File: src/rtl/trap_sequencer.sv
// Execute-stage trap/interrupt sequencer: arbitrates exceptions, MRET and M-mode
// interrupts, strobes trap entry to the CSR file and redirects fetch.
module trap_sequencer #(
  parameter int XLEN        = 32,
  parameter int SYNC_STAGES = 2
) (
  input  logic            clk_i,
  input  logic            rst_i,
  input  logic            stall_i,
  input  logic            exc_valid_i,
  input  logic [XLEN-1:0] exc_cause_i,
  input  logic [XLEN-1:0] exc_pc_i,
  input  logic [XLEN-1:0] exc_tval_i,
  input  logic            mret_i,
  input  logic            commit_valid_i,
  input  logic [XLEN-1:0] commit_pc_i,
  input  logic            irq_sw_i,
  input  logic            irq_timer_i,
  input  logic            irq_ext_i,
  input  logic            mstatus_mie_i,
  input  logic [XLEN-1:0] mie_i,
  input  logic [XLEN-1:0] mtvec_i,
  input  logic [XLEN-1:0] mepc_i,
  input  logic            redirect_ready_i,
  output logic            trap_active_o,
  output logic [XLEN-1:0] trap_cause_o,
  output logic [XLEN-1:0] trap_mepc_o,
  output logic [XLEN-1:0] trap_tval_o,
  output logic [XLEN-1:0] mip_o,
  output logic            flush_o,
  output logic            redirect_valid_o,
  output logic [XLEN-1:0] redirect_pc_o,
  output logic            busy_o
);

  // Redirect handshake: redirect_valid_o stays high with redirect_pc_o stable
  // until the cycle redirect_ready_i is high; that cycle completes the transfer.
  typedef enum logic [1:0] {IDLE, TRAP, REDIRECT} state_t;

  state_t state_q, state_d;

  logic [SYNC_STAGES-1:0] sync_sw_q, sync_tm_q, sync_ext_q;
  logic [XLEN-1:0] cause_q, epc_q, tval_q, target_q, trap_target;
  logic            is_irq_q;
  logic [3:0]      code_q, irq_code;
  logic            pend_sw, pend_tm, pend_ext, irq_any;
  logic            idle_open, accept_exc, accept_mret, accept_irq;
  logic            unused_mie;

  always_ff @(posedge clk_i or posedge rst_i) begin
    if (rst_i) begin
      sync_sw_q  <= '0;
      sync_tm_q  <= '0;
      sync_ext_q <= '0;
    end else begin
      sync_sw_q  <= {sync_sw_q[SYNC_STAGES-2:0], irq_sw_i};
      sync_tm_q  <= {sync_tm_q[SYNC_STAGES-2:0], irq_timer_i};
      sync_ext_q <= {sync_ext_q[SYNC_STAGES-2:0], irq_ext_i};
    end
  end

  always_comb begin
    mip_o     = '0;
    mip_o[3]  = sync_sw_q[SYNC_STAGES-1];
    mip_o[7]  = sync_tm_q[SYNC_STAGES-1];
    mip_o[11] = sync_ext_q[SYNC_STAGES-1];
  end

  assign unused_mie = ^{mie_i[XLEN-1:12], mie_i[10:8], mie_i[6:4], mie_i[2:0]};

  assign pend_ext = mstatus_mie_i & mie_i[11] & mip_o[11];
  assign pend_sw  = mstatus_mie_i & mie_i[3]  & mip_o[3];
  assign pend_tm  = mstatus_mie_i & mie_i[7]  & mip_o[7];
  assign irq_any  = pend_ext | pend_sw | pend_tm;

  always_comb begin
    irq_code = 4'd7;
    if (pend_ext)     irq_code = 4'd11;
    else if (pend_sw) irq_code = 4'd3;
  end

  assign idle_open   = (state_q == IDLE) && !stall_i;
  assign accept_exc  = idle_open && exc_valid_i;
  assign accept_mret = idle_open && !exc_valid_i && mret_i;
  assign accept_irq  = idle_open && !exc_valid_i && !mret_i && commit_valid_i && irq_any;

  // Vectored mode only applies to interrupts; exceptions always use the base.
  always_comb begin
    trap_target = mtvec_i & ~XLEN'(3);
    if (mtvec_i[1:0] == 2'b01 && is_irq_q)
      trap_target = (mtvec_i & ~XLEN'(3)) + (XLEN'(code_q) << 2);
  end

  always_ff @(posedge clk_i or posedge rst_i) begin
    if (rst_i) begin
      cause_q  <= '0;
      epc_q    <= '0;
      tval_q   <= '0;
      is_irq_q <= 1'b0;
      code_q   <= '0;
      target_q <= '0;
    end else begin
      if (accept_exc) begin
        cause_q  <= exc_cause_i;
        epc_q    <= exc_pc_i;
        tval_q   <= exc_tval_i;
        is_irq_q <= 1'b0;
        code_q   <= '0;
      end else if (accept_irq) begin
        cause_q  <= {1'b1, {(XLEN-5){1'b0}}, irq_code};
        epc_q    <= commit_pc_i;
        tval_q   <= '0;
        is_irq_q <= 1'b1;
        code_q   <= irq_code;
      end
      if (accept_mret)
        target_q <= mepc_i;
      else if (state_q == TRAP)
        target_q <= trap_target;
    end
  end

  always_ff @(posedge clk_i or posedge rst_i) begin
    if (rst_i) state_q <= IDLE;
    else       state_q <= state_d;
  end

  always_comb begin
    state_d = state_q;
    case (state_q)
      IDLE: begin
        if (accept_exc || accept_irq) state_d = TRAP;
        else if (accept_mret)         state_d = REDIRECT;
      end
      TRAP:     state_d = REDIRECT;
      REDIRECT: if (redirect_ready_i) state_d = IDLE;
      default:  state_d = IDLE;
    endcase
  end

  always_comb begin
    trap_active_o    = 1'b0;
    trap_cause_o     = '0;
    trap_mepc_o      = '0;
    trap_tval_o      = '0;
    flush_o          = 1'b0;
    redirect_valid_o = 1'b0;
    redirect_pc_o    = '0;
    busy_o           = (state_q != IDLE);
    case (state_q)
      IDLE: flush_o = accept_mret;
      TRAP: begin
        trap_active_o = 1'b1;
        flush_o       = 1'b1;
        trap_cause_o  = cause_q;
        trap_mepc_o   = epc_q;
        trap_tval_o   = tval_q;
      end
      REDIRECT: begin
        redirect_valid_o = 1'b1;
        redirect_pc_o    = target_q;
      end
      default: ;
    endcase
  end

endmodule

File: config.mk
export PLATFORM = ihp-sg13g2
export DESIGN_NAME = trap_sequencer
export DESIGN_NICKNAME = d
export VERILOG_FILES = /design/src/rtl/trap_sequencer.sv
export SDC_FILE = /design/constraint.sdc
export NUM_CORES = 1
export LEC_CHECK = 0
export BUFFER_PORTS_ARGS = -buffer_cell sg13g2_buf_4
export CAP_MARGIN = 20
export CORE_ASPECT_RATIO = 0.6
export CORE_MARGIN = 18
export CORE_UTILIZATION = 49
export DETAILED_ROUTE_END_ITERATION = 12
export PLACE_DENSITY = 0.85
export SLEW_MARGIN = 20
export SYNTH_ARGS = -nofsm -noshare
export SYNTH_HDL_FRONTEND = slang
export SYNTH_SLANG_ARGS = --single-unit
File: constraint.sdc
create_clock -name clk_i -period 3.8 [get_ports clk_i]
set_input_delay 0.76 -clock clk_i [delete_from_list [all_inputs] [get_ports clk_i]]
set_output_delay 0.76 -clock clk_i [all_outputs]
set_load 0.01 [all_outputs]
# == Word-level counts from Yosys, hierarchy flattened ==
# Cells that the tools add are included.
# classes
mux,26
n_bitwise,8
eq_ne,5
addsub,1
reduce_logical,17
# ops
cell,n
$mux W32,13
$add A32 B6 Y32,1
$mux W4,3
$logic_and A1 B1 Y1,8
$and A1 B1 Y1,6
$mux W2,3
$pmux W2 S3,1
$reduce_bool A2 Y1,3
$eq A2 B1 Y1 const B,2
$mux W1,4
$logic_not A1 Y1,3
$mux W3,1
$ne A3 B2 Y1 const B,1
$eq A2 B2 Y1 const B,1
$logic_not A2 Y1,1
$ne A2 B2 Y1 const B,1
$or A1 B1 Y1,2
$pmux W1 S2,1
$reduce_and A2 Y1,1
$logic_or A1 B1 Y1,1
# word_totals
inputBits,235
word_cells,67
regBits,141
out_inout_bits,164

# == Logic depth before layout (Yosys ltp) ==
# Gate-level depths: netlist of the first run.
# logic_depth
word_depth,9
ltp_mapped,9
depth_no_buf,6

# == Worst setup path after synthesis of the first run ==
# OpenSTA, ideal clock, no wires.
# synth_timing
path_kind,input-to-output
startpoint,in mret_i
endpoint,out flush_o
setup_slack_ns,1.650
stages,6
required_ns,3.040
arrival_time_ns,1.390
path_buffers,2
cell_sequence,inv_1 nor4_1 nor2_1 buf_1 buf_1 inv_1
# synth_via
elab_chain_len,2
# synth_lines
item,line,source
"start, declared",14,"input logic mret_i,"
$logic_and A1 B1 Y1,84,assign accept_mret = idle_open && !exc_valid_i && mret_i;
$pmux W1 S2,150,case (state_q)
"end, declared",30,"output logic flush_o,"
# Every way passes these cells.

# == Worst setup path after layout of the first run ==
# layout_timing
startpoint,reg state_q[0]
endpoint,out trap_tval_o[3]
# layout_via
elab_chain_len,2
# layout_lines
item,line,source
"start, declared",40,"state_t state_q, state_d;"
"start signal, assigned",125,else state_q <= state_d;
$eq A2 B1 Y1,150,
$mux W32,150,
"end, declared",28,"output logic [XLEN-1:0] trap_tval_o,"
# Every way passes these cells.

==> results.json, run 1 <==
{
  "status": "complete, but fails checks",
  "failed_checks": "fanout limit",
  "die_height_um": 166,
  "yosys-top-cells-area": "dfrbpq_1 49%, and2_1 9.1%, mux2_1 9.1%, a22oi_1 5.7%, buf_1 3.6%",
  "cts-buffers-inserted": 49,
  "seqPwrFrac_pct": 51.1,
  "worstSkewPairLatency_ns": 0.36,
  "synthCells": 844,
  "nFillCells": 1200,
  "required_ns": 3.04,
  "hold_viol": 0,
  "drive_gt1_share_pct": 30.9,
  "die_w_um": 253,
  "r2r_slack_ns": 1.81,
  "crit_arrival_ns": 2.00,
  "cts_tree": "done",
  "reg2reg_from": "state_q[0]",
  "switching_power_uw": 1180,
  "cp-endpoint": "trap_tval_o[3]",
  "power.leakage_uw": 0.665,
  "crit_type": "reg2out",
  "taps": 0,
  "grt_antenna_before_repair": 0,
  "metal2Wirelength_mm": 21.2,
  "hpwlAfterDp_mm": 33.4,
  "synth-seq-cells": 139,
  "rsz0062_at_grt": "false",
  "vias": 7472,
  "setup_tns_ns": 0,
  "first_pass_iters": 8,
  "ys_seq_area_share_pct": 49.3,
  "track_usage_pct": 12.6,
  "n_antenna_cell": 0,
  "grt.overflow.total": 0,
  "htreeDepth": 5,
  "ys_types": 30,
  "power_frac_comb_pct": 17.2,
  "synth_xor_area_share_pct": 0.736,
  "internal-power_uw": 4500,
  "irDropWorstVdd_mv": 5.84,
  "drc_errors": 0,
  "r2r_end": "target_q[9]",
  "clk_pin_slew_ns": 0.03,
  "end_kind": "output port",
  "period_share_pct": 72.7,
  "crit_fanout": 8,
  "ys.flop_type": "dfrbpq_1",
  "synth_commonest_cells": "139 x and2_1, 139 x dfrbpq_1, 88 x inv_1",
  "cap_violations": 0,
  "grt_pass1_wl_mm": 60.9,
  "fin_skew_ns": 0.00733,
  "cts_buffer_depth": 3,
  "totalWireLength_mm": 40.7,
  "post_drt_via_cell_ratio": 5.87,
  "wl_metal4_mm": 1.23,
  "worst_pin_slew_ns": 0.554,
  "maxSlewViolCount": 0,
  "synth_compound_gate_area_share_pct": 11.4,
  "yosys_warnings": 1,
  "root_buffer": "buf_8",
  "post_cts_resized": 0,
  "first_iter_violations": 346,
  "relSlewSlack_pct": 77.9,
  "grt_max_degree": 17,
  "postCtsSetupBuffers": 0,
  "min_path_type": "reg2reg",
  "fin_crit_ns": 2.76,
  "first_global_vias": 7869,
  "synthToLayoutAreaGrowth_pct": 48.2,
  "core_sq_um": 27800,
  "hold-worst-slack_ns": 0.191,
  "setup_viol": 0,
  "synth.largest_area_cell": "dfrbpq_1",
  "syn-cell-area_sq_um": 13800,
  "hold_buffers": 0,
  "power_frac_clock_pct": 31.7,
  "reg2regPathDepth": 10,
  "crit_path_start": "state_q[0]",
  "synth_comb_area_leader": "simple AND/OR/NAND/NOR gates",
  "nets": 1499,
  "clock_sinks": 139,
  "startpoint_type": "register",
  "synth_top_area_share_pct": 49.3,
  "avgSynthCellArea_sq_um": 16.4,
  "ant_nets": 0,
  "synthMuxAreaShare_pct": 9.06,
  "p_per_area_nw_per_um2": 278,
  "die_area_sq_um": 42000,
  "synthSimpleGateAreaFrac_pct": 20.4,
  "io_buffers": 340,
  "gp_congestion": 0.601,
  "power_switching_share_pct": 20.8,
  "metal3_length_mm": 18.3,
  "top_layer": "Metal4",
  "drv_fanout": 1,
  "initial_core_util_pct": 49.7,
  "row_count": 34,
  "avgRoutedWirePerCell_um": 32.0,
  "io_pins": 399,
  "fmax_mhz": 362
}
## worst min path at each step
stage,start,to,cells past startpoint
2_1_floorplan,sync_ext_q[0],sync_ext_q[1],0
3_3_place_gp,sync_tm_q[0],sync_tm_q[1],0
3_5_place_dp,sync_tm_q[0],sync_tm_q[1],0
4_1_cts,sync_tm_q[0],sync_tm_q[1],0
5_1_grt,sync_tm_q[0],sync_tm_q[1],0
6_report,sync_tm_q[0],sync_tm_q[1],0
## power groups by stage
stage                     logic, uW  clock network (uW)  registers (uW)
final                           979                1800            2900
after global routing           1080                1890            2940
after CTS                       979                1810            2900
after detailed placement        963                   0            2910
after global placement          929                   0            2890
after floorplan                 555                   0            2860
## critical path, stage by stage (launching register included)
cell and delay, ns:
dfrbpq_1 0.23, nand2b_1 0.25, inv_1 0.23, buf_1 0.20, buf_1 0.17, buf_1 0.17
buf_1 0.17, and2_1 0.13, buf_4 0.10
## sequential cells by signal (all words and copies together), names as in the netlist
register and cells:
target_q 32, sync_ext_q 2, cause_q 32, tval_q 32, epc_q 32, code_q 3
state_q 2, sync_tm_q 2, sync_sw_q 2
## logic make-up after synthesis
family          count (synthesis)
buf+inv                       186
compound gates                147
xor+xnor                        7
flops                         139
simple gates                  295
other cells                     1
mux                            69
## placed cells by master (no fill, tap or decap), types with 14 or more instances in the layout
cell	n
inv_1	99
a221oi_1	15
o21ai_1	35
tielo	29
buf_8	33
nand2_1	19
and2_1	139
nand4_1	15
buf_4	340
a22oi_1	73
nand3_1	42
mux2_1	69
and3_1	15
a21oi_1	17
buf_1	97
nor2_1	14
buf_16	16
dfrbpq_1	139
## metal layers
metal | GRT usage [%] | up-vias
Metal4 | 0.176 | 0
Metal2 | 31.4 | 3502
Metal1 | - | 3797
Metal5 | 0 | -
Metal3 | 20.1 | 173
## per-stage QoR
step                      cell area, sq um  total power, uW  utilization [%]  instances  setup slack [ns]
after global routing                 20500             5910             73.6       1273             0.870
after CTS                            20500             5690             73.6       1273              1.03
final                                20500             5680             73.6       1273              1.04
after global placement               18900             3820             68.0       1213              1.31
after detailed placement             18900             3870             68.0       1213              1.26
after floorplan                      14000             3410                -        872             0.460
## cell type report
| type | count | area (sq um) | share of cell area (%) |
|---|---|---|---|
| clock buffers | 49 | 1500 | 7.35 |
| clock inverters | 11 | 59.9 | 0.293 |
| inverters | 88 | 479 | 2.34 |
| multi-input cells | 518 | 5750 | 28.1 |
| flip-flops and latches | 139 | 6810 | 33.3 |
| tie cells | 29 | 210 | 1.03 |
| repair buffers | 439 | 5660 | 27.6 |
Note: power is estimated with default switching activity, not from simulation.
==> run 2: changes to the inputs <==
--- a/config.mk
+++ b/config.mk
@@ -9,9 +9,9 @@
 export CAP_MARGIN = 20
 export CORE_ASPECT_RATIO = 0.6
 export CORE_MARGIN = 18
-export CORE_UTILIZATION = 49
+export CORE_UTILIZATION = 44
 export DETAILED_ROUTE_END_ITERATION = 12
-export PLACE_DENSITY = 0.85
+export PLACE_DENSITY = 0.81
 export SLEW_MARGIN = 20
 export SYNTH_ARGS = -nofsm -noshare
 export SYNTH_HDL_FRONTEND = slang
==> constraint.sdc (replaced) <==
create_clock -name clk_i -period 2.3 [get_ports clk_i]
set_input_delay 0.46 -clock clk_i [delete_from_list [all_inputs] [get_ports clk_i]]
set_output_delay 0.46 -clock clk_i [all_outputs]
set_load 0.01 [all_outputs]
==> results.json, run 2 (synthesis results as in run 1) <==
{
  "worstSkewPairLatency_ns": 0.37,
  "reg2regPathDepth": 8,
  "post_drt_via_cell_ratio": 5.77,
  "critPathSlowestCell": "buf_1",
  "max_stage_delay_ns": 0.22,
  "startpoint_type": "register",
  "io_pins": 399,
  "fin_crit_ns": 2.02,
  "place_ws_ns": 0.390,
  "io_buffers": 340,
  "layout_commonest_cell": "buf_4",
  "htreeDepth": 5,
  "setup_tns_ns": 0,
  "layout_common_cells": "343 x buf_4, 139 x and2_1, 139 x dfrbpq_1, 97 x inv_1, 97 x buf_1",
  "crit_fanout": 8,
  "taps": 0,
  "required_ns": 1.84,
  "post_cts_resized": 0,
  "grt_max_degree": 17,
  "min_path_type": "in2reg",
  "crit_type": "reg2out",
  "reg2reg_from": "state_q[1]",
  "hold_buffers": 0,
  "crit_top_cell": "buf_1",
  "grt.overflow.total": 0,
  "irDropWorstVdd_mv": 7.96,
  "fin_ws_ns": 0.284,
  "relSlewSlack_pct": 81.8,
  "hold_viol": 0,
  "placed_area_sq_um": 19000,
  "ant_nets": 0,
  "avgRoutedWirePerCell_um": 31.7,
  "crit_family": "buffers and inverters",
  "r2r_slack_ns": 0.59,
  "cts-buffers-inserted": 49,
  "crit_path_start": "state_q[1]",
  "crit_arrival_ns": 1.56,
  "worst_pin_slew_ns": 0.456,
  "setup_viol": 0,
  "fmax_mhz": 496,
  "period_share_pct": 87.6,
  "fin_skew_ns": 0.00698,
  "p_per_area_nw_per_um2": 456,
  "maxSlewViolCount": 0,
  "first_iter_violations": 315,
  "row_count": 36,
  "cap_violations": 0,
  "die_height_um": 173,
  "root_buffer": "buf_8",
  "status": "complete, but fails checks",
  "synthToLayoutAreaGrowth_pct": 49.0,
  "final_area_sq_um": 20600,
  "clock_sinks": 139,
  "first_pass_iters": 5,
  "cts_buffer_depth": 3,
  "finalPower_uw": 9380,
  "first_global_vias": 7893,
  "power.leakage_uw": 0.855,
  "track_usage_pct": 11.3,
  "n_antenna_cell": 0,
  "initial_core_util_pct": 44.4,
  "postCtsSetupBuffers": 0,
  "critical_path_depth": 6,
  "clk_pin_slew_ns": 0.03,
  "min-delay-start": "irq_sw_i",
  "die_w_um": 265,
  "cp.buffers_inverters": 4,
  "drc_errors": 0,
  "gp_congestion": 0.569,
  "totalWireLength_mm": 40.6,
  "core_sq_um": 31100,
  "failed_checks": "fanout limit",
  "cts_tree": "done",
  "hpwlAfterDp_mm": 34.0,
  "holdPathStages": 1,
  "crit_path_cell_trace": "nand2b_2 > inv_2 > buf_1 > buf_1 > and2_1 > buf_4",
  "post-route-util_pct": 66.2,
  "nFillCells": 1497,
  "vias": 7397,
  "drive_gt1_share_pct": 31.5,
  "die_area_sq_um": 45900,
  "nets": 1507,
  "drv_fanout": 1,
  "grt_antenna_before_repair": 0,
  "grt_pass1_wl_mm": 59.6,
  "end_kind": "output port",
  "rsz0062_at_grt": "false"
}
## run 2: cell types whose count changed in the layout (fill, tap and decap cells not counted)
cell      delta
buf_8        +1
inv_2        +2
inv_1        -2
buf_4        +3
buf_2        +4
nand2b_2     +1
nand2b_1     -1
## run 2: per-stage QoR
| step | std cells | hold WS (ns) |
|---|---|---|
| 3_3_place_gp | 1221 | 0.184 |
| 2_1_floorplan | 872 | 0.184 |
| 4_1_cts | 1281 | 0.165 |
| 3_5_place_dp | 1221 | 0.186 |
| 6_report | 1281 | 0.185 |
| 5_1_grt | 1281 | 0.158 |
## run 2: layout make-up
class                           instances  area [sq um]  share of cell area (%)
Clock buffer                           49          1500                    7.31
Clock inverter                         11          59.9                   0.291
Inverter                               88           483                    2.34
Multi-Input combinational cell        518          5760                    28.0
Sequential cell                       139          6810                    33.1
Tie cell                               29           210                    1.02
Timing Repair Buffer                  447          5760                    28.0
## run 2: final timing paths
| check | endpoint |
|---|---|
| worst max-delay path | trap_cause_o[18] |
| worst min-delay path | sync_sw_q[0] |
| worst max register to register | target_q[31] |
| worst min register to register | sync_sw_q[1] |
| max in group asynchronous | epc_q[10] |
| min in group asynchronous | target_q[11] |
## run 2: worst reg2reg max path, stage delays in order, from the launching register on
cell      delay (ns)
dfrbpq_1        0.19
nand2b_2        0.21
inv_2           0.14
buf_1           0.22
nor2_1          0.21
buf_1           0.23
buf_1           0.13
a221oi_1        0.14
nand3b_1        0.12
## run 2: report_power, final
group	internal, uW	switching, uW
registers	4490	315
logic	887	730
clock network	2070	893
## run 2: routing by layer
layer	up-vias	global-route usage (%)	wire (um)	part of all wire (%)
Metal5	-	0	13	0.032
Metal4	4	0.0186	659	1.6
Metal2	3453	26.9	21200	52
Metal3	129	19.0	18700	46
Metal1	3811	-	-	-
==> run 3: changes to the inputs <==
--- a/config.mk
+++ b/config.mk
@@ -7,11 +7,13 @@
 export LEC_CHECK = 0
 export BUFFER_PORTS_ARGS = -buffer_cell sg13g2_buf_4
 export CAP_MARGIN = 20
+export CELL_PAD_IN_SITES_DETAIL_PLACEMENT = 1
+export CELL_PAD_IN_SITES_GLOBAL_PLACEMENT = 1
 export CORE_ASPECT_RATIO = 0.6
 export CORE_MARGIN = 18
-export CORE_UTILIZATION = 44
+export CORE_UTILIZATION = 28
 export DETAILED_ROUTE_END_ITERATION = 12
-export PLACE_DENSITY = 0.81
+export PLACE_DENSITY = 0.7
 export SLEW_MARGIN = 20
 export SYNTH_ARGS = -nofsm -noshare
 export SYNTH_HDL_FRONTEND = slang
==> results.json, run 3 (synthesis results as in run 1) <==
{
  "status": "complete, but fails checks",
  "failed_checks": "fanout limit",
  "drv_fanout": 1,
  "fin_skew_ns": 0.00567,
  "hold_viol": 0,
  "layout_commonest_cell": "buf_4",
  "gp_congestion": 0.526,
  "min_path_type": "reg2reg",
  "crit_fanout": 8,
  "synthToLayoutAreaGrowth_pct": 54.3,
  "first_pass_iters": 4,
  "io_buffers": 340,
  "setup_viol": 0,
  "htreeDepth": 5,
  "grt_max_degree": 17,
  "setup_tns_ns": 0,
  "maxSlewViolCount": 0,
  "cts_buffer_depth": 3,
  "required_ns": 1.84,
  "die_w_um": 323,
  "worst_pin_slew_ns": 0.513,
  "io_pins": 399,
  "dp.cells": 1227,
  "fin_crit_ns": 2.02,
  "grt_pass1_wl_mm": 64.9,
  "cap_violations": 0,
  "taps": 0,
  "first_iter_violations": 253,
  "period_share_pct": 87.9,
  "grt.overflow.total": 0,
  "crit_arrival_ns": 1.56,
  "p_per_area_nw_per_um2": 496,
  "layout_common_cells": "340 x buf_4, 139 x and2_1, 139 x dfrbpq_1, 104 x buf_1, 97 x inv_1",
  "clk_pin_slew_ns": 0.02,
  "rsz0062_at_grt": "false",
  "hold-worst-slack_ns": 0.190,
  "post_drt_via_cell_ratio": 5.66,
  "vias": 7286,
  "totalWireLength_mm": 45.3,
  "placed_area_sq_um": 19000,
  "track_usage_pct": 8.67,
  "startpoint_type": "register",
  "crit_type": "reg2out",
  "final_cells": 1287,
  "die_area_sq_um": 67200,
  "final_area_sq_um": 21300,
  "cts-buffers-inserted": 49,
  "ant_nets": 0,
  "initial_core_util_pct": 28.4,
  "core_sq_um": 48700,
  "avgRoutedWirePerCell_um": 35.2,
  "grt_antenna_before_repair": 0,
  "n_antenna_cell": 0,
  "cts_tree": "done",
  "power.leakage_uw": 1.79,
  "drc_errors": 0,
  "row_count": 45,
  "final-seq-area_sq_um": 6810,
  "fmax_mhz": 494,
  "nFillCells": 3308,
  "multiInputGateArea_sq_um": 5750,
  "drive_gt1_share_pct": 31.2,
  "nets": 1513,
  "hpwlAfterDp_mm": 37.8,
  "end_kind": "output port",
  "relSlewSlack_pct": 79.5,
  "root_buffer": "buf_16",
  "postCtsSetupBuffers": 0,
  "irDropWorstVdd_mv": 7.70,
  "clock_sinks": 139,
  "worstSkewPairLatency_ns": 0.29,
  "first_global_vias": 8229,
  "die_height_um": 208
}
==> run 3: area by class of cell <==
type | instances | area share (%)
inverter | 88 | 2.26
multi-input combinational | 518 | 27.0
clock inverter | 11 | 0.281
tie | 29 | 0.987
clock buffer | 49 | 10.4
timing repair buffer | 453 | 27.1
sequential | 139 | 31.9
==> run 3: per-stage QoR <==
stage	setup WS [ns]	total power (uW)	utilization (%)
after global routing	0.0409	11000	43.8
after global placement	0.389	6380	39.1
after floorplan	0.420	5620	-
after detailed placement	0.363	6440	39.1
after CTS	0.0658	10700	43.8
final	0.277	10600	43.8
==> run 3: worst paths after layout <==
kind / start / end / slack, ns / cells past startpoint
min in group asynchronous: rst_i / cause_q[17] / 0.47 / 2
hold reg to reg: sync_ext_q[0] / sync_ext_q[1] / 0.19 / 0
hold / removal: sync_ext_q[0] / sync_ext_q[1] / 0.19 / 0
setup reg to reg: state_q[0] / cause_q[27] / 0.70 / 7
setup / recovery: state_q[1] / trap_mepc_o[13] / 0.28 / 7
max in group asynchronous: rst_i / target_q[6] / 1.18 / 5
==> run 3: power by group <==
group	switching [uW]	total, uW	internal (uW)
combinational	731	1620	885
clock	1080	4180	3100
sequential	299	4790	4490
total	2110	10600	8470
==> run 3: timing repair <==
| item | in CTS | in global routing |
|---|---|---|
| hold buffers | 0 | 0 |
| gates resized for setup | 0 | 1 |
| endpoints found under the setup margin | 0 | 10 |
| endpoints found under the hold margin | 0 | 0 |
==> run 3: worst max-delay path, cell delays in order (launching register included) <==
cell,delay [ns]
dfrbpq_1,0.19
nand2b_1,0.21
inv_2,0.17
buf_2,0.14
buf_1,0.13
buf_1,0.20
and2_1,0.14
buf_4,0.10
==> run 3: per-layer routing <==
layer   track usage, %  wire [um]
Metal5               0          0
Metal4           0.182        509
Metal3            14.6      20600
Metal2            20.5      24200
